--- config.mk ---
export PLATFORM = asap7
export DESIGN_NAME = prog_run_ctrl_flat
export DESIGN_NICKNAME = d
export VERILOG_FILES = /design/src/rtl/prog_run_ctrl_if.sv /design/src/rtl/prog_run_ctrl.sv /design/src/flat_wrapper.sv
export SDC_FILE = /design/constraint.sdc
export NUM_CORES = 1
export LEC_CHECK = 0
export ABC_AREA = 1
export CELL_PAD_IN_SITES_DETAIL_PLACEMENT = 0
export CELL_PAD_IN_SITES_GLOBAL_PLACEMENT = 1
export CORE_MARGIN = 2
export CORE_UTILIZATION = 45
export CORNER = TC
export DETAILED_ROUTE_END_ITERATION = 10
export DONT_BUFFER_PORTS = 1
export GPL_ROUTABILITY_DRIVEN = 1
export GPL_TIMING_DRIVEN = 0
export PLACE_DENSITY = 0.82
export SLEW_MARGIN = 20
export SYNTH_ARGS = -nofsm -noshare
export SYNTH_HDL_FRONTEND = slang
export SYNTH_SLANG_ARGS = --single-unit
--- constraint.sdc ---
# times in ps, capacitances in fF
create_clock -name clk -period 520 [get_ports clk]
set_input_delay 26 -clock clk [delete_from_list [all_inputs] [get_ports clk]]
set_output_delay 26 -clock clk [all_outputs]
set_load 5 [all_outputs]
--- src/rtl/prog_run_ctrl_if.sv ---
// Signal bundle between the ALU-test sequencer and its surroundings: the
// front end (start/operands/status), the instruction loader and the core.
// slave:  the sequencer's own view.
// master: the view of whatever drives the sequencer (front end, loader, core).
interface prog_run_ctrl_if;
    // Front-end request
    logic        start;
    logic [7:0]  op1;
    logic [7:0]  op2;
    logic [2:0]  alu_op;
    // Loader control
    logic        ldr_rst_n;
    logic [7:0]  ldr_op1;
    logic [7:0]  ldr_op2;
    logic [2:0]  ldr_alu_op;
    logic        ldr_done;
    // Core control and register-file debug port
    logic        cpu_rst_n;
    logic        cpu_stall;
    logic [4:0]  dbg_raddr;
    logic [31:0] dbg_rdata;
    // Status
    logic        busy;
    logic [31:0] result;
    logic        result_valid;
    logic        timeout_err;

    modport slave (
        input  start, op1, op2, alu_op, ldr_done, dbg_rdata,
        output ldr_rst_n, ldr_op1, ldr_op2, ldr_alu_op, cpu_rst_n, cpu_stall,
               dbg_raddr, busy, result, result_valid, timeout_err
    );

    modport master (
        output start, op1, op2, alu_op, ldr_done, dbg_rdata,
        input  ldr_rst_n, ldr_op1, ldr_op2, ldr_alu_op, cpu_rst_n, cpu_stall,
               dbg_raddr, busy, result, result_valid, timeout_err
    );
endinterface

--- src/rtl/prog_run_ctrl.sv ---
// Sequencer for one ALU test on the core: load the program with the core held
// in reset, let the core run for a fixed window, freeze it and read r11.
// Owns the resets of both the instruction loader and the core.
module prog_run_ctrl #(
    parameter int unsigned RUN_CYCLES   = 16,
    parameter int unsigned LOAD_TIMEOUT = 32
) (
    input logic             clk,
    input logic             rst,
    prog_run_ctrl_if.slave  bus
);

    localparam int unsigned LCW = (LOAD_TIMEOUT > 1) ? $clog2(LOAD_TIMEOUT) : 1;
    localparam int unsigned RCW = (RUN_CYCLES > 1) ? $clog2(RUN_CYCLES) : 1;
    localparam logic [LCW-1:0] LOAD_LAST = LCW'(LOAD_TIMEOUT - 1);
    localparam logic [RCW-1:0] RUN_LAST  = RCW'(RUN_CYCLES - 1);
    localparam logic [4:0]     RESULT_REG = 5'd11;

    typedef enum logic [1:0] {StIdle, StLoad, StRun, StRead} state_e;

    state_e      state_q, state_d;
    logic [LCW-1:0] load_cnt_q, load_cnt_d;
    logic [RCW-1:0] run_cnt_q, run_cnt_d;
    logic        ldr_rst_n_q, ldr_rst_n_d;
    logic        cpu_rst_n_q, cpu_rst_n_d;
    logic        cpu_stall_q, cpu_stall_d;
    logic        busy_q, busy_d;
    logic [31:0] result_q, result_d;
    logic        result_valid_q, result_valid_d;
    logic        timeout_err_q, timeout_err_d;
    logic [7:0]  op1_q, op1_d;
    logic [7:0]  op2_q, op2_d;
    logic [2:0]  alu_op_q, alu_op_d;

    // State and registered outputs; synchronous active-low reset.
    always_ff @(posedge clk) begin
        if (!rst) begin
            state_q        <= StIdle;
            load_cnt_q     <= '0;
            run_cnt_q      <= '0;
            ldr_rst_n_q    <= 1'b0;
            cpu_rst_n_q    <= 1'b0;
            cpu_stall_q    <= 1'b0;
            busy_q         <= 1'b0;
            result_q       <= '0;
            result_valid_q <= 1'b0;
            timeout_err_q  <= 1'b0;
            op1_q          <= '0;
            op2_q          <= '0;
            alu_op_q       <= '0;
        end else begin
            state_q        <= state_d;
            load_cnt_q     <= load_cnt_d;
            run_cnt_q      <= run_cnt_d;
            ldr_rst_n_q    <= ldr_rst_n_d;
            cpu_rst_n_q    <= cpu_rst_n_d;
            cpu_stall_q    <= cpu_stall_d;
            busy_q         <= busy_d;
            result_q       <= result_d;
            result_valid_q <= result_valid_d;
            timeout_err_q  <= timeout_err_d;
            op1_q          <= op1_d;
            op2_q          <= op2_d;
            alu_op_q       <= alu_op_d;
        end
    end

    // Next-state and next-output decode; the two status pulses default low.
    always_comb begin
        state_d        = state_q;
        load_cnt_d     = load_cnt_q;
        run_cnt_d      = run_cnt_q;
        ldr_rst_n_d    = ldr_rst_n_q;
        cpu_rst_n_d    = cpu_rst_n_q;
        cpu_stall_d    = cpu_stall_q;
        busy_d         = busy_q;
        result_d       = result_q;
        result_valid_d = 1'b0;
        timeout_err_d  = 1'b0;
        op1_d          = op1_q;
        op2_d          = op2_q;
        alu_op_d       = alu_op_q;

        case (state_q)
            StIdle: begin
                ldr_rst_n_d = 1'b0;
                cpu_rst_n_d = 1'b0;
                cpu_stall_d = 1'b0;
                busy_d      = 1'b0;
                if (bus.start) begin
                    op1_d       = bus.op1;
                    op2_d       = bus.op2;
                    alu_op_d    = bus.alu_op;
                    busy_d      = 1'b1;
                    ldr_rst_n_d = 1'b1;
                    load_cnt_d  = '0;
                    state_d     = StLoad;
                end
            end

            StLoad: begin
                cpu_rst_n_d = 1'b0;
                // Done takes priority over a timeout landing in the same cycle.
                if (bus.ldr_done) begin
                    cpu_rst_n_d = 1'b1;
                    run_cnt_d   = '0;
                    state_d     = StRun;
                end else if (load_cnt_q == LOAD_LAST) begin
                    timeout_err_d = 1'b1;
                    busy_d        = 1'b0;
                    ldr_rst_n_d   = 1'b0;
                    state_d       = StIdle;
                end else begin
                    load_cnt_d = load_cnt_q + LCW'(1);
                end
            end

            StRun: begin
                // Loader stays out of reset so it holds done and does not reload.
                if (run_cnt_q == RUN_LAST) begin
                    // Core leaves the run window: frozen and back in reset while
                    // the register file is read through the debug port.
                    cpu_stall_d = 1'b1;
                    cpu_rst_n_d = 1'b0;
                    state_d     = StRead;
                end else begin
                    run_cnt_d = run_cnt_q + RCW'(1);
                end
            end

            StRead: begin
                result_d       = bus.dbg_rdata;
                result_valid_d = 1'b1;
                busy_d         = 1'b0;
                cpu_stall_d    = 1'b0;
                cpu_rst_n_d    = 1'b0;
                ldr_rst_n_d    = 1'b0;
                state_d        = StIdle;
            end

            default: state_d = StIdle;
        endcase
    end

    assign bus.ldr_rst_n    = ldr_rst_n_q;
    assign bus.ldr_op1      = op1_q;
    assign bus.ldr_op2      = op2_q;
    assign bus.ldr_alu_op   = alu_op_q;
    assign bus.cpu_rst_n    = cpu_rst_n_q;
    assign bus.cpu_stall    = cpu_stall_q;
    assign bus.dbg_raddr    = RESULT_REG;
    assign bus.busy         = busy_q;
    assign bus.result       = result_q;
    assign bus.result_valid = result_valid_q;
    assign bus.timeout_err  = timeout_err_q;

endmodule

--- src/flat_wrapper.sv ---
// flat-port wrapper written by rule: the top's interface ports become plain ports
module prog_run_ctrl_flat 
#(
    parameter int unsigned RUN_CYCLES   = 16,
    parameter int unsigned LOAD_TIMEOUT = 32
)
  (clk, rst, bus_start, bus_op1, bus_op2, bus_alu_op, bus_ldr_done, bus_dbg_rdata, bus_ldr_rst_n, bus_ldr_op1, bus_ldr_op2, bus_ldr_alu_op, bus_cpu_rst_n, bus_cpu_stall, bus_dbg_raddr, bus_busy, bus_result, bus_result_valid, bus_timeout_err);
  prog_run_ctrl_if bus_i ();
  input logic clk;
  input logic rst;
  input wire logic [$bits(bus_i.start)-1:0] bus_start;
  input wire logic [$bits(bus_i.op1)-1:0] bus_op1;
  input wire logic [$bits(bus_i.op2)-1:0] bus_op2;
  input wire logic [$bits(bus_i.alu_op)-1:0] bus_alu_op;
  input wire logic [$bits(bus_i.ldr_done)-1:0] bus_ldr_done;
  input wire logic [$bits(bus_i.dbg_rdata)-1:0] bus_dbg_rdata;
  output wire logic [$bits(bus_i.ldr_rst_n)-1:0] bus_ldr_rst_n;
  output wire logic [$bits(bus_i.ldr_op1)-1:0] bus_ldr_op1;
  output wire logic [$bits(bus_i.ldr_op2)-1:0] bus_ldr_op2;
  output wire logic [$bits(bus_i.ldr_alu_op)-1:0] bus_ldr_alu_op;
  output wire logic [$bits(bus_i.cpu_rst_n)-1:0] bus_cpu_rst_n;
  output wire logic [$bits(bus_i.cpu_stall)-1:0] bus_cpu_stall;
  output wire logic [$bits(bus_i.dbg_raddr)-1:0] bus_dbg_raddr;
  output wire logic [$bits(bus_i.busy)-1:0] bus_busy;
  output wire logic [$bits(bus_i.result)-1:0] bus_result;
  output wire logic [$bits(bus_i.result_valid)-1:0] bus_result_valid;
  output wire logic [$bits(bus_i.timeout_err)-1:0] bus_timeout_err;
  assign bus_i.start = bus_start;
  assign bus_i.op1 = bus_op1;
  assign bus_i.op2 = bus_op2;
  assign bus_i.alu_op = bus_alu_op;
  assign bus_i.ldr_done = bus_ldr_done;
  assign bus_i.dbg_rdata = bus_dbg_rdata;
  assign bus_ldr_rst_n = bus_i.ldr_rst_n;
  assign bus_ldr_op1 = bus_i.ldr_op1;
  assign bus_ldr_op2 = bus_i.ldr_op2;
  assign bus_ldr_alu_op = bus_i.ldr_alu_op;
  assign bus_cpu_rst_n = bus_i.cpu_rst_n;
  assign bus_cpu_stall = bus_i.cpu_stall;
  assign bus_dbg_raddr = bus_i.dbg_raddr;
  assign bus_busy = bus_i.busy;
  assign bus_result = bus_i.result;
  assign bus_result_valid = bus_i.result_valid;
  assign bus_timeout_err = bus_i.timeout_err;
  prog_run_ctrl #(.RUN_CYCLES(RUN_CYCLES), .LOAD_TIMEOUT(LOAD_TIMEOUT)) u_core (.clk(clk), .rst(rst), .bus(bus_i));
endmodule
--- asap7_excerpts/config.mk ---
# From asap7/config.mk (excerpt)
# A value set with ?= is a default, which the design's own settings replace.
export DONT_USE_CELLS          = *x1p*_ASAP7* *xp*_ASAP7*
export DONT_USE_CELLS          += SDF* ICG*
export IO_PLACER_H             ?= M4
export IO_PLACER_V             ?= M5
export PLACE_DENSITY ?= 0.60
export MIN_ROUTING_LAYER       ?= M2
export MIN_CLK_ROUTING_LAYER   ?= M4
export MAX_ROUTING_LAYER       ?= M7
--- asap7_excerpts/tech.lef ---
# From asap7/lef/asap7_tech_1x_201209.lef (excerpt)
LAYER M2
  TYPE ROUTING ;
  DIRECTION HORIZONTAL ;
  WIDTH 0.018 ;
  PITCH 0.045 0.036 ;
END M2
LAYER M3
  TYPE ROUTING ;
  DIRECTION VERTICAL ;
  PITCH 0.036 ;
  WIDTH 0.018 ;
END M3
LAYER M4
  TYPE ROUTING ;
  DIRECTION HORIZONTAL ;
  PITCH 0.048 ;
  WIDTH 0.024 ;
END M4
LAYER M5
  TYPE ROUTING ;
  DIRECTION VERTICAL ;
  PITCH 0.048 ;
  WIDTH 0.024 ;
END M5
LAYER M6
  TYPE ROUTING ;
  DIRECTION HORIZONTAL ;
  PITCH 0.064 ;
  WIDTH 0.032 ;
END M6
LAYER M7
  TYPE ROUTING ;
  DIRECTION VERTICAL ;
  PITCH 0.064 ;
  WIDTH 0.032 ;
  TYPE ROUTING ;
  DIRECTION VERTICAL ;
END M7
# From asap7/lef/asap7sc7p5t_28_R_1x_220121a.lef (excerpt)
SITE asap7sc7p5t
  CLASS CORE ;
  SIZE 0.054 BY 0.270 ;
END asap7sc7p5t
--- asap7_excerpts/setRC.tcl ---
# From asap7/setRC.tcl (excerpt)
# Resistance in kohm and capacitance in fF, per um of wire. Final timing uses extracted values instead.
set_layer_rc -layer M2 -resistance 4.62311E-02 -capacitance 1.84542E-01
set_layer_rc -layer M3 -resistance 3.63251E-02 -capacitance 1.53955E-01
set_layer_rc -layer M4 -resistance 2.03083E-02 -capacitance 1.89434E-01
set_layer_rc -layer M5 -resistance 1.93005E-02 -capacitance 1.71593E-01
set_layer_rc -layer M6 -resistance 1.18619E-02 -capacitance 1.76146E-01
set_layer_rc -layer M7 -resistance 1.25311E-02 -capacitance 1.47030E-01
set_wire_rc -signal -resistance 3.23151E-02 -capacitance 1.73323E-01
set_wire_rc -clock -resistance 5.13971E-02 -capacitance 1.44549E-01
--- asap7_excerpts/cells.lib ---
/* Parts of the Liberty data used for synthesis and timing (excerpt, values as in the source).
   Cells: for some kinds of gate, the type with the most instances after synthesis of the first run.
   Some cells of the worst setup path after synthesis of the first run are included. Delay tables
   are given for some arcs of that path, cut to the rows and columns near its slews and loads. The
   other tables are samples, cut to their first index points. All files have the units and
   conditions of the first. Everything else is left out. */
/* asap7/lib/NLDM/asap7sc7p5t_AO_RVT_TT_nldm_211120.lib.gz */
library (asap7sc7p5t_AO_RVT_TT_nldm_211120) {
  delay_model : table_lookup;
  capacitive_load_unit (1,ff);
  leakage_power_unit : "1pW";
  time_unit : "1ps";
  voltage_unit : "1V";
  input_threshold_pct_fall : 50;
  input_threshold_pct_rise : 50;
  nom_temperature : 25;
  nom_voltage : 0.7;
  output_threshold_pct_fall : 50;
  output_threshold_pct_rise : 50;
  slew_lower_threshold_pct_fall : 10;
  slew_lower_threshold_pct_rise : 10;
  slew_upper_threshold_pct_fall : 90;
  slew_upper_threshold_pct_rise : 90;
  operating_conditions (PVT_0P7V_25C) {
    process : 1;
    temperature : 25;
    voltage : 0.7;
  }
  lu_table_template (delay_template_7x7_x1) {
    variable_1 : input_net_transition;
    variable_2 : total_output_net_capacitance;
  }
  cell (AOI21x1_ASAP7_75t_R) {
    area : 0.11664;
    pin (Y) {
      direction : output;
      function : "(!A1 * !B) + (!A2 * !B)";
      timing () {
        related_pin : "A2";
        timing_sense : negative_unate;
        timing_type : combinational;
        cell_rise (delay_template_7x7_x1) {
          index_1 ("10, 20, 40");
          index_2 ("0.36, 0.72, 1.44, 2.88, 5.76, 11.52");
          values ( \
            "10.205, 11.6247, 14.4887, 20.0967, 31.2791, 53.5571", \
            "12.4691, 14.1163, 17.1697, 22.8172, 33.9947, 56.2696", \
            "15.6743, 17.6764, 21.3561, 27.8388, 39.3208, 61.6117" \
          );
        }
      }
    }
    pin (A1) {
      direction : input;
      capacitance : 1.11252;
    }
    pin (A2) {
      direction : input;
      capacitance : 0.963289;
    }
    pin (B) {
      direction : input;
      capacitance : 1.13437;
    }
  }
}
/* asap7/lib/NLDM/asap7sc7p5t_INVBUF_RVT_TT_nldm_220122.lib.gz */
library (asap7sc7p5t_INVBUF_RVT_TT_nldm_211120) {
  cell (INVx1_ASAP7_75t_R) {
    area : 0.04374;
    leakage_power () {
      value : 51.1588;
    }
    pin (Y) {
      direction : output;
      function : "!A";
    }
    pin (A) {
      direction : input;
      capacitance : 0.619928;
    }
  }
}
/* asap7/lib/NLDM/asap7sc7p5t_OA_RVT_TT_nldm_211120.lib.gz */
library (asap7sc7p5t_OA_RVT_TT_nldm_211120) {
  cell (OA21x2_ASAP7_75t_R) {
    area : 0.10206;
    leakage_power () {
      value : 177.822;
    }
    pin (Y) {
      direction : output;
      function : "(A1 * B) + (A2 * B)";
    }
    pin (A1) {
      direction : input;
      capacitance : 0.554684;
    }
    pin (A2) {
      direction : input;
      capacitance : 0.584891;
    }
    pin (B) {
      direction : input;
      capacitance : 0.572654;
    }
  }
}
/* asap7/lib/NLDM/asap7sc7p5t_SEQ_RVT_TT_nldm_220123.lib */
library (asap7sc7p5t_SEQ_RVT_TT_nldm_220123) {
  lu_table_template (delay_template_7x7) {
    variable_1 : input_net_transition;
    variable_2 : total_output_net_capacitance;
  }
  power_lut_template (passive_power_template_7x1) {
    variable_1 : input_transition_time;
  }
  cell (DFFHQNx1_ASAP7_75t_R) {
    area : 0.2916;
    leakage_power () {
      value : 229.737;
    }
    pin (QN) {
      direction : output;
      function : "IQN";
      timing () {
        related_pin : "CLK";
        timing_sense : non_unate;
        timing_type : rising_edge;
        cell_rise (delay_template_7x7) {
          index_1 ("5, 10");
          index_2 ("2.88, 5.76");
          values ( \
            "59.6949, 73.0025", \
            "61.4278, 74.7336" \
          );
        }
      }
    }
    pin (CLK) {
      direction : input;
      capacitance : 0.474736;
      internal_power () {
        when : "(!D * !QN)";
        fall_power (passive_power_template_7x1) {
          index_1 ("5, 10, 20");
          values ( \
            "0.573837, 0.570405, 0.564506" \
          );
        }
      }
    }
    pin (D) {
      direction : input;
      capacitance : 0.558822;
    }
    ff (IQN,IQNN) {
      clocked_on : "CLK";
      next_state : "!D";
    }
  }
}
/* asap7/lib/NLDM/asap7sc7p5t_SIMPLE_RVT_TT_nldm_211120.lib.gz */
library (asap7sc7p5t_SIMPLE_RVT_TT_nldm_211120) {
  lu_table_template (delay_template_7x7_x1) {
    variable_1 : input_net_transition;
    variable_2 : total_output_net_capacitance;
  }
  cell (NAND2x2_ASAP7_75t_R) {
    area : 0.1458;
    pin (Y) {
      direction : output;
      function : "(!A) + (!B)";
      timing () {
        related_pin : "A";
        timing_sense : negative_unate;
        timing_type : combinational;
        cell_rise (delay_template_7x7_x1) {
          index_1 ("20, 40");
          index_2 ("1.44, 2.88, 5.76, 11.52");
          values ( \
            "15.6461, 18.69, 24.5359, 36.0475", \
            "21.1904, 25.2834, 32.0861, 43.7188" \
          );
        }
      }
    }
    pin (A) {
      direction : input;
      capacitance : 1.92205;
    }
    pin (B) {
      direction : input;
      capacitance : 2.03952;
    }
  }
  cell (NOR2x2_ASAP7_75t_R) {
    area : 0.1458;
    pin (Y) {
      direction : output;
      function : "(!A * !B)";
      timing () {
        related_pin : "A";
        timing_sense : negative_unate;
        timing_type : combinational;
        cell_fall (delay_template_7x7_x1) {
          index_1 ("40, 80");
          index_2 ("2.88, 5.76");
          values ( \
            "21.9103, 27.9938", \
            "29.2631, 37.7358" \
          );
        }
      }
      timing () {
        related_pin : "B";
        timing_sense : negative_unate;
        timing_type : combinational;
        cell_fall (delay_template_7x7_x1) {
          index_1 ("10, 20, 40");
          index_2 ("2.88, 5.76, 11.52");
          values ( \
            "11.6296, 16.5004, 25.9813", \
            "14.945, 20.0166, 29.4381", \
            "19.7415, 26.3428, 36.6075" \
          );
        }
      }
    }
    pin (A) {
      direction : input;
      capacitance : 1.93079;
    }
    pin (B) {
      direction : input;
      capacitance : 2.05083;
    }
  }
}
The excerpt's cells in the synthesized netlist of the first run

Cells by type:

| library cell                  | number | total area (µm²) |
|---|---|---|
| INVx1                         | 69     | 3.018 |
| DFFHQNx1                      | 67     | 19.537 |
| OA21x2                        | 41     | 4.184 |
| AOI21x1                       | 10     | 1.166 |
| NOR2x2                        | 5      | 0.729 |
| NAND2x2                       | 4      | 0.583 |
| types not in the excerpt (22) | 145    | 14.332 |
| total                         | 341    | 43.550 |

Slew, load and delay along the worst setup path after synthesis of the first run

OpenSTA, ideal clock, no wires.

Path type: reg-to-reg
Launch clock arrival: 0.0 ps

Arcs:

| library cell | pins      | transitions  | slew at the input (ps) | load capacitance (fF) | arc delay (ps) | output arrival (ps) |
|---|---|---|---|---|---|---|
| DFFHQNx1     | CLK -> QN | rise -> rise | 0.0                    | 3.45                  | 60.6           | 60.6 |
| NOR2x2       | A -> Y    | rise -> fall | 41.8                   | 5.23                  | 27.3           | 87.9 |
| NAND2x2      | A -> Y    | fall -> rise | 29.6                   | 3.99                  | 24.3           | 112.2 |
| NOR2x2       | B -> Y    | rise -> fall | 28.2                   | 3.58                  | 18.3           | 130.5 |
| AOI21x1      | A2 -> Y   | fall -> rise | 25.1                   | 3.93                  | 28.2           | 158.7 |
| NAND2x1      | B -> Y    | rise -> fall | 41.9                   | 0.96                  | 14.4           | 173.1 |
| AOI21x1      | A2 -> Y   | fall -> rise | 16.8                   | 0.56                  | 12.6           | 185.7 |

Arrival time: 185.7 ps
Data required time: 499.6 ps
Setup slack: 313.9 ps

==> metrics.md, run 1 <==
| Metric | Value |
|---|---|
| RSZ-0062 raised after global routing | false |
| M3 WL | approximately 460 microns |
| Post-Syn Instances | about 340 |
| Ant. Diodes | 0 |
| Endpoint of the worst register-to-register path | u_core.bus.ldr_alu_op[1] |
| Outcome | finished, final reports clean |
| Num CTS Buffers | 9 |
| Compound-Gate Fraction of Synth Area | 24.6% |
| Slew @ Worst Pin | around 100 ps |
| Switching power | around 0.00011 W |
| Pin count of the biggest net entering global routing | 13 |
| Placement Rows | 35 |
| Adder-cell share of the synthesized area | 0% |
| Worst r2r src | u_core.state_q[1] |
| DR iter-0 viols | slightly above 100 |
| Top-Level Pins | 117 |
| Top FF cell, synth | DFFHQNx1 |
| Synth warn | 1 |
| Crit path cell chain | BUFx6f -> INVx8 -> NOR2x2 -> BUFx2 -> OA21x2 -> OA21x2 -> BUFx2 |
| Core Util, Final | 59.0% |
| Syn_area_per_cell | 0.128 sq um |
| CP Max Fanout | 10 |
| Simple-Gate Fraction of Synth Area | roughly 16% |
| Crit-path slowest cell | DFFHQNx1 |
| Hold endpoint | u_core.bus.timeout_err |
| Top cells by area, synth | DFFHQNx1 (45%), OA21x2 (9.6%), OA211x2 (8.6%) |
| Buf/Inv on CP | 4 |
| CTS tree | built |
| Share of layout cells above drive strength 1 | between 50% and 60% |
| Hold Path Cell Cnt | 3 |
| Later-pin clock latency in the skew report | between 60 and 70 ps |
| Max Cap Violations | 0 |
| Final setup violation count | 0 |
| Sequential share of the synthesized area | about 45% |
| Drt total wl | 1040 microns |
| Die ar. | 191 sq um |
| Cell Area, Synth | 43.6 sq um |
| R2r worst-path depth | 7 |
| Worst Path Class, Setup | register to register |
| Drt drc | 0 |
| M2 WL | ~360 microns |
| Routed len/inst | 1.98 microns |
| Synth top area share | about 45% |
| Post-synth cell types | 28 |
| Root Driver | BUFx2 |
| Final Slew Violations | 0 |
| Largest family of logic cells by synthesized area | compound AO/OA/AOI/OAI gates |
| Via density | between 6 and 7 |
| Clock slew at reported path FFs | around 36 ps |
| Tcrit/Tclk final | 44.7% |
| Top post-synthesis cells by count | INVx1 (69), DFFHQNx1 (67), OA21x2 (41) |
| Comb pwr share | 22.6% |
| Reg power frac | a little under half |
| DRT antenna net count | 0 |
| Storage element area | between 15 and 20 sq um |
| Htree depth | 3 |
| Slew margin rel. | roughly 69% |
| CTS max path bufs | 2 |
| Pwr/cell area | 6660 nW/um^2 |
| M4 WL | 120 microns |
| Place WS | 301 ps |
| Vias | ~3300 |
| CP Data Required Time | between 500 and 600 ps |
| Xor/xnor cell area share of the yosys netlist | less than 1% |
| Leakage power | 49.8 nW |
| Clk network pwr share | a little under a third |
| Worst setup SP type | register |
| Synth async-reset ratio | 0% |
| Tmin final | about 230 ps |
| Area Growth Syn to Fin | 25.1% |
| Post-cts gate resize count | 0 |
| Area occupied by multi-input gates | approximately 18 sq um |
| Max VDD drop | around 2.4 mV |
| First-pass GRT wire length | 1630 microns |
| Hold Crit Start | bus_ldr_done |
| Crit path largest cell delay | between 50 and 60 ps |
| CP top delay family | buffers and inverters |
| Vias in the first global route | ~3200 |
| Fmax | between 4000 and 5000 MHz |
| Post-synth top area cell | DFFHQNx1 |
| Worst EP arrival | between 200 and 300 ps |
| Initial core utilization | a little under half |
| PortBufs | 0 |
| Chip height | around 14 microns |
| All-Layer GR Usage | ~6.6% |
| Chip Width | approximately 14 microns |
| Max Clock Skew | 6.48 ps |
| Switching part of the total | 30.1% |
| Grt total ovfl | 0 |
| Drt first pass iters | 4 |
| Seq cells post-synth | 67 |
| CP Capture Type | register |
| R2r setup slk | 287 ps |
| HP Class | input pin to register |
| Final Hold Fails | 0 |
| DP HPWL | between 700 and 800 microns |
| Final worst slack | between 200 and 300 ps |
| Filler cells | 476 |
| # nets final | between 500 and 600 |
| Most frequent cell after synthesis | INVx1 |
| Num Clock Sinks | 67 |
| Setup_tns | 0 ps |
| Pint | approximately 0.00025 W |
| GPL Wtd Cong | 0.542 |
| Core Footprint | 92.4 sq um |
-- layout by cell type (no fill, tap or decap), drive strengths merged --
master and n:
NAND3 1, NOR2 13, AND2 4, AOI21 10, OA211 32, OA21 41, AO21 8, INV 77
TIEHI 3, NOR3 2, AOI211 2, NAND2 16, XNOR2 1, TIELO 2, DFFHQN 67, OAI21 5
OR3 33, XOR2 1, AND3 3, BUF 134
-- state kept, by name, indices dropped and copies added (netlist names) --
| name | flops |
|---|---|
| u_core.bus.cpu_stall | 1 |
| u_core.bus.ldr_op2 | 8 |
| u_core.state_q | 2 |
| u_core.bus.result | 32 |
| u_core.bus.timeout_err | 1 |
| u_core.run_cnt_q | 4 |
| u_core.bus.ldr_alu_op | 3 |
| u_core.bus.result_valid | 1 |
| u_core.bus.ldr_op1 | 8 |
| u_core.bus.cpu_rst_n | 1 |
| u_core.load_cnt_q | 5 |
| u_core.bus.ldr_rst_n | 1 |
-- worst min-delay path, stage by stage --
cell and delay [ps]:
BUFx2 20, NOR3x2 20, AND3x1 19
-- area by class of cell --
class,instances,share of cell area (%)
repair buffers,95,12.7
inverters,73,6.18
clock inverters,4,0.589
tie cells,5,0.401
flip-flops and latches,67,35.9
clock buffers,12,2.76
plain buffers,27,4.28
multi-input cells,172,33.5
well taps,70,3.75
-- logic make-up after synthesis --
kind of cell    after synthesis
flops                        67
xor+xnor                      2
other cells                   2
simple gates                 72
buf+inv                     100
compound gates               98
-- what timing repair did --
action	4_1_cts	5_1_grt
hold endpoints to repair	67	3
hold buffers	94	1
setup buffers	0	0
-- per-layer routing --
metal	vias to the layer above	global-route usage (%)	part of all wire [%]
M1	1307	-	-
M2	1650	12.6	35
M3	221	12.5	44
M4	86	3.41	12
M5	2	3.65	8.8
M6	2	0	0
M7	-	0.208	0.38
-- worst max path at each step --
stage / startpoint / to / slack, ps / cells past startpoint
final: u_core.state_q[1] / u_core.bus.ldr_alu_op[1] / 287 / 7
after global routing: u_core.state_q[1] / u_core.bus.ldr_op1[1] / 280 / 8
after CTS: u_core.state_q[1] / u_core.bus.ldr_op1[6] / 288 / 8
after detailed placement: u_core.load_cnt_q[0] / u_core.load_cnt_q[3] / 301 / 6
after global placement: u_core.load_cnt_q[0] / u_core.load_cnt_q[2] / 301 / 6
after floorplan: u_core.load_cnt_q[0] / u_core.load_cnt_q[1] / 314 / 6
-- power groups by stage --
stage | Clock [W] | Combinational (W) | Sequential [W]
2_1_floorplan | 0 | 0.0000609 | 0.000173
3_3_place_gp | 0 | 0.0000664 | 0.000174
3_5_place_dp | 0 | 0.0000666 | 0.000174
4_1_cts | 0.000116 | 0.0000818 | 0.000167
5_1_grt | 0.000121 | 0.0000855 | 0.000167
6_report | 0.000114 | 0.0000819 | 0.000167
-- stage by stage --
step                      power (W)  instances  hold slack, ps  instance area, sq um
after CTS                  0.000365        524            1.44                  54.4
final                      0.000363        525            5.33                  54.5
after global placement     0.000240        414            37.0                  45.7
after global routing       0.000374        525           0.902                  54.5
after floorplan            0.000234        344            36.8                  43.7
after detailed placement   0.000240        414            37.1                  45.7
(Power assumes the default switching activity.)
==> inputs of run 2 (changes only) <==
--- a/config.mk
+++ b/config.mk
@@ -9,7 +9,7 @@
 export CELL_PAD_IN_SITES_DETAIL_PLACEMENT = 0
 export CELL_PAD_IN_SITES_GLOBAL_PLACEMENT = 1
 export CORE_MARGIN = 2
-export CORE_UTILIZATION = 45
+export CORE_UTILIZATION = 43
 export CORNER = TC
 export DETAILED_ROUTE_END_ITERATION = 10
 export DONT_BUFFER_PORTS = 1
==> constraint.sdc (replaced) <==
# times in ps, capacitances in fF
create_clock -name clk -period 210 [get_ports clk]
set_input_delay 10.5 -clock clk [delete_from_list [all_inputs] [get_ports clk]]
set_output_delay 10.5 -clock clk [all_outputs]
set_load 5 [all_outputs]
==> metrics.md, run 2 (synthesized netlist as in run 1, its figures left out) <==
| Metric | Value |
|---|---|
| Pint | 0.000732 W (was 0.000254 W) |
| Outcome | finished with violations (was finished, final reports clean) |
| Die ar. | 198 sq um (was 191 sq um) |
| Final worst slack | -3.37 ps (was 287 ps) |
| Dpl cells | 416 (was 414) |
| Comb pwr share | 22.9% (was 22.6%) |
| Num Clock Sinks | 67 (unchanged) |
| DRT antenna net count | 0 (unchanged) |
| Worst Path Class, Setup | register to register (unchanged) |
| First-pass GRT wire length | 1610 microns (was 1630 microns) |
| Dpl cell area | 45.8 sq um (was 45.7 sq um) |
| Failing checks | setup timing |
| Final Hold Fails | 0 (unchanged) |
| Grt total ovfl | 0 (unchanged) |
| CTS tree | built (unchanged) |
| Tmin final | 213 ps (was 233 ps) |
| Slew margin rel. | 68.7% (was 68.6%) |
| Initial core utilization | 44.8% (was 47.2%) |
| Hold Path Cell Cnt | 5 (was 3) |
| Place WS | -8.33 ps (was 301 ps) |
| # nets final | 573 (was 505) |
| Clock slew at reported path FFs | 36 ps (about the same) |
| R2r worst-path depth | 6 (was 7) |
| Core Footprint | 97.1 sq um (was 92.4 sq um) |
| Chip Width | 14.1 microns (was 13.8 microns) |
| Num CTS Buffers | 9 (unchanged) |
| Pwr/cell area | 16500 nW/um^2 (was 6660 nW/um^2) |
| Clk network pwr share | 35.9% (was 31.5%) |
| Drt first pass iters | 4 (unchanged) |
| Fmax | 4690 MHz (was 4300 MHz) |
| Drt total wl | 1150 microns (was 1040 microns) |
| CP Data Required Time | 262 ps (was 572 ps) |
| Max Cap Violations | 0 (unchanged) |
| Slew @ Worst Pin | 100 ps (about the same) |
| CTS max path bufs | 2 (unchanged) |
| Final setup violation count | 12 (was 0) |
| Max VDD drop | 6.32 mV (was 2.38 mV) |
| Commonest non-fill, non-tap cell in the layout | BUFx2 (unchanged) |
| Final Slew Violations | 0 (unchanged) |
| Most frequent cells in the layout | BUFx2 (177), INVx1 (68), DFFHQNx1 (67), OA21x2 (41), OR3x1 (33) (was BUFx2 (126), INVx1 (69), DFFHQNx1 (67), OA21x2 (41), OR3x1 (33)) |
| Top-Level Pins | 117 (unchanged) |
| Via density | 6.13 (was 6.22) |
| DR iter-0 viols | 47 (was 102) |
| Non-filler instance count after layout | 593 (was 525) |
| Fin area | 60.8 sq um (was 54.5 sq um) |
| Worst setup SP type | register (unchanged) |
| DP HPWL | 747 microns (was 761 microns) |
| Area Growth Syn to Fin | 39.7% (was 25.1%) |
| Vias | 3636 (was 3268) |
| Later-pin clock latency in the skew report | 63 ps (was 64 ps) |
| Worst EP arrival | 266 ps (was 285 ps) |
| PortBufs | 0 (unchanged) |
| CP Max Fanout | 5 (was 10) |
| Setup_tns | -18.2 ps (was 0 ps) |
| Max Clock Skew | 6.03 ps (was 6.48 ps) |
| Largest register FFs | 32 (unchanged) |
| Switching power | 0.000272 W (was 0.000109 W) |
| Placement Rows | 36 (was 35) |
| Ant. Diodes | 0 (unchanged) |
| Share of layout cells above drive strength 1 | 57.6% (was 51.0%) |
| Core Util, Final | 62.7% (was 59.0%) |
| Vias in the first global route | 3149 (was 3234) |
| Routed len/inst | 1.94 microns (was 1.98 microns) |
| Switching part of the total | 27.1% (was 30.1%) |
| Pin count of the biggest net entering global routing | 12 (was 13) |
| Drt drc | 0 (unchanged) |
| Leakage power | 57.6 nW (was 49.8 nW) |
| CP Capture Type | register (unchanged) |
| HP Class | input pin to register (unchanged) |
| All-Layer GR Usage | 6.35% (was 6.56%) |
| Root Driver | BUFx2 (unchanged) |
| Chip height | 14.1 microns (was 13.8 microns) |
| R2r setup slk | -3 ps (was 287 ps) |
| Reg power frac | 41.2% (was 46.0%) |
| RSZ-0062 raised after global routing | true (was false) |
| Htree depth | 3 (unchanged) |
| GPL Wtd Cong | 0.534 (was 0.542) |
| Tcrit/Tclk final | 102% (was 44.7%) |
## run 2: cell types whose count changed in the layout (fill, tap and decap cells not counted), moves of 2 or more
cell / delta
BUFx3: +13
BUFx6f: +3
INVx3: -3
BUFx24: +2
BUFx2: +51
## run 2: final timing paths
check | start | endpoint
setup / recovery | u_core.state_q[0] | u_core.bus.ldr_op2[2]
hold / removal | rst | u_core.load_cnt_q[0]
setup reg to reg | u_core.state_q[0] | u_core.bus.ldr_op2[2]
hold reg to reg | u_core.run_cnt_q[3] | u_core.run_cnt_q[3]
## run 2: layout make-up
cell class / count / area [sq um]
Clock buffer: 14 / 2.38
Sequential cell: 67 / 19.5
Tap cell: 72 / 2.10
Buffer: 27 / 2.57
Fill cell: 470 / 36.3
Multi-Input combinational cell: 172 / 18.4
Timing Repair Buffer: 163 / 12.2
Tie cell: 5 / 0.219
Inverter: 73 / 3.44
## run 2: critical path, stage by stage, from the launching register on
cell and delay, ps:
DFFHQNx1 71, NAND2x1 21, NOR2x2 21, BUFx6f 25, BUFx6f 19, OA21x2 21, OA21x2 22
## run 2: what timing repair did
| item | CTS | global route |
|---|---|---|
| setup buffers | 8 | 4 |
| endpoints found under the setup margin | 24 | 49 |
| hold buffers | 101 | 48 |
| gates cloned | 0 | 2 |
| pin swaps | 3 | 7 |
| hold endpoints to repair | 67 | 48 |
| gates resized for setup | 3 | 12 |
## run 2: through the flow
stage          hold slack [ps]  power [W]
2_1_floorplan             21.3   0.000580
3_3_place_gp              21.5   0.000594
3_5_place_dp              21.6   0.000595
4_1_cts                  -6.98   0.000983
5_1_grt                   4.14    0.00103
6_report                  8.01    0.00100
## run 2: power by group through the flow
stage / combinational, W / clock [W] / sequential (W)
3_5_place_dp: 0.000165 / 0 / 0.000430
3_3_place_gp: 0.000164 / 0 / 0.000430
4_1_cts: 0.000206 / 0.000364 / 0.000413
6_report: 0.000230 / 0.000361 / 0.000414
5_1_grt: 0.000240 / 0.000377 / 0.000414
2_1_floorplan: 0.000151 / 0 / 0.000430
## run 2: metal layers
metal | wire length (microns) | track usage [%] | part of all wire (%)
M3 | 516 | 11.7 | 45
M4 | 143 | 3.61 | 12
M7 | 0 | 0 | 0
M2 | 397 | 12.8 | 34
M6 | 0 | 0 | 0
M5 | 95 | 3.28 | 8.2
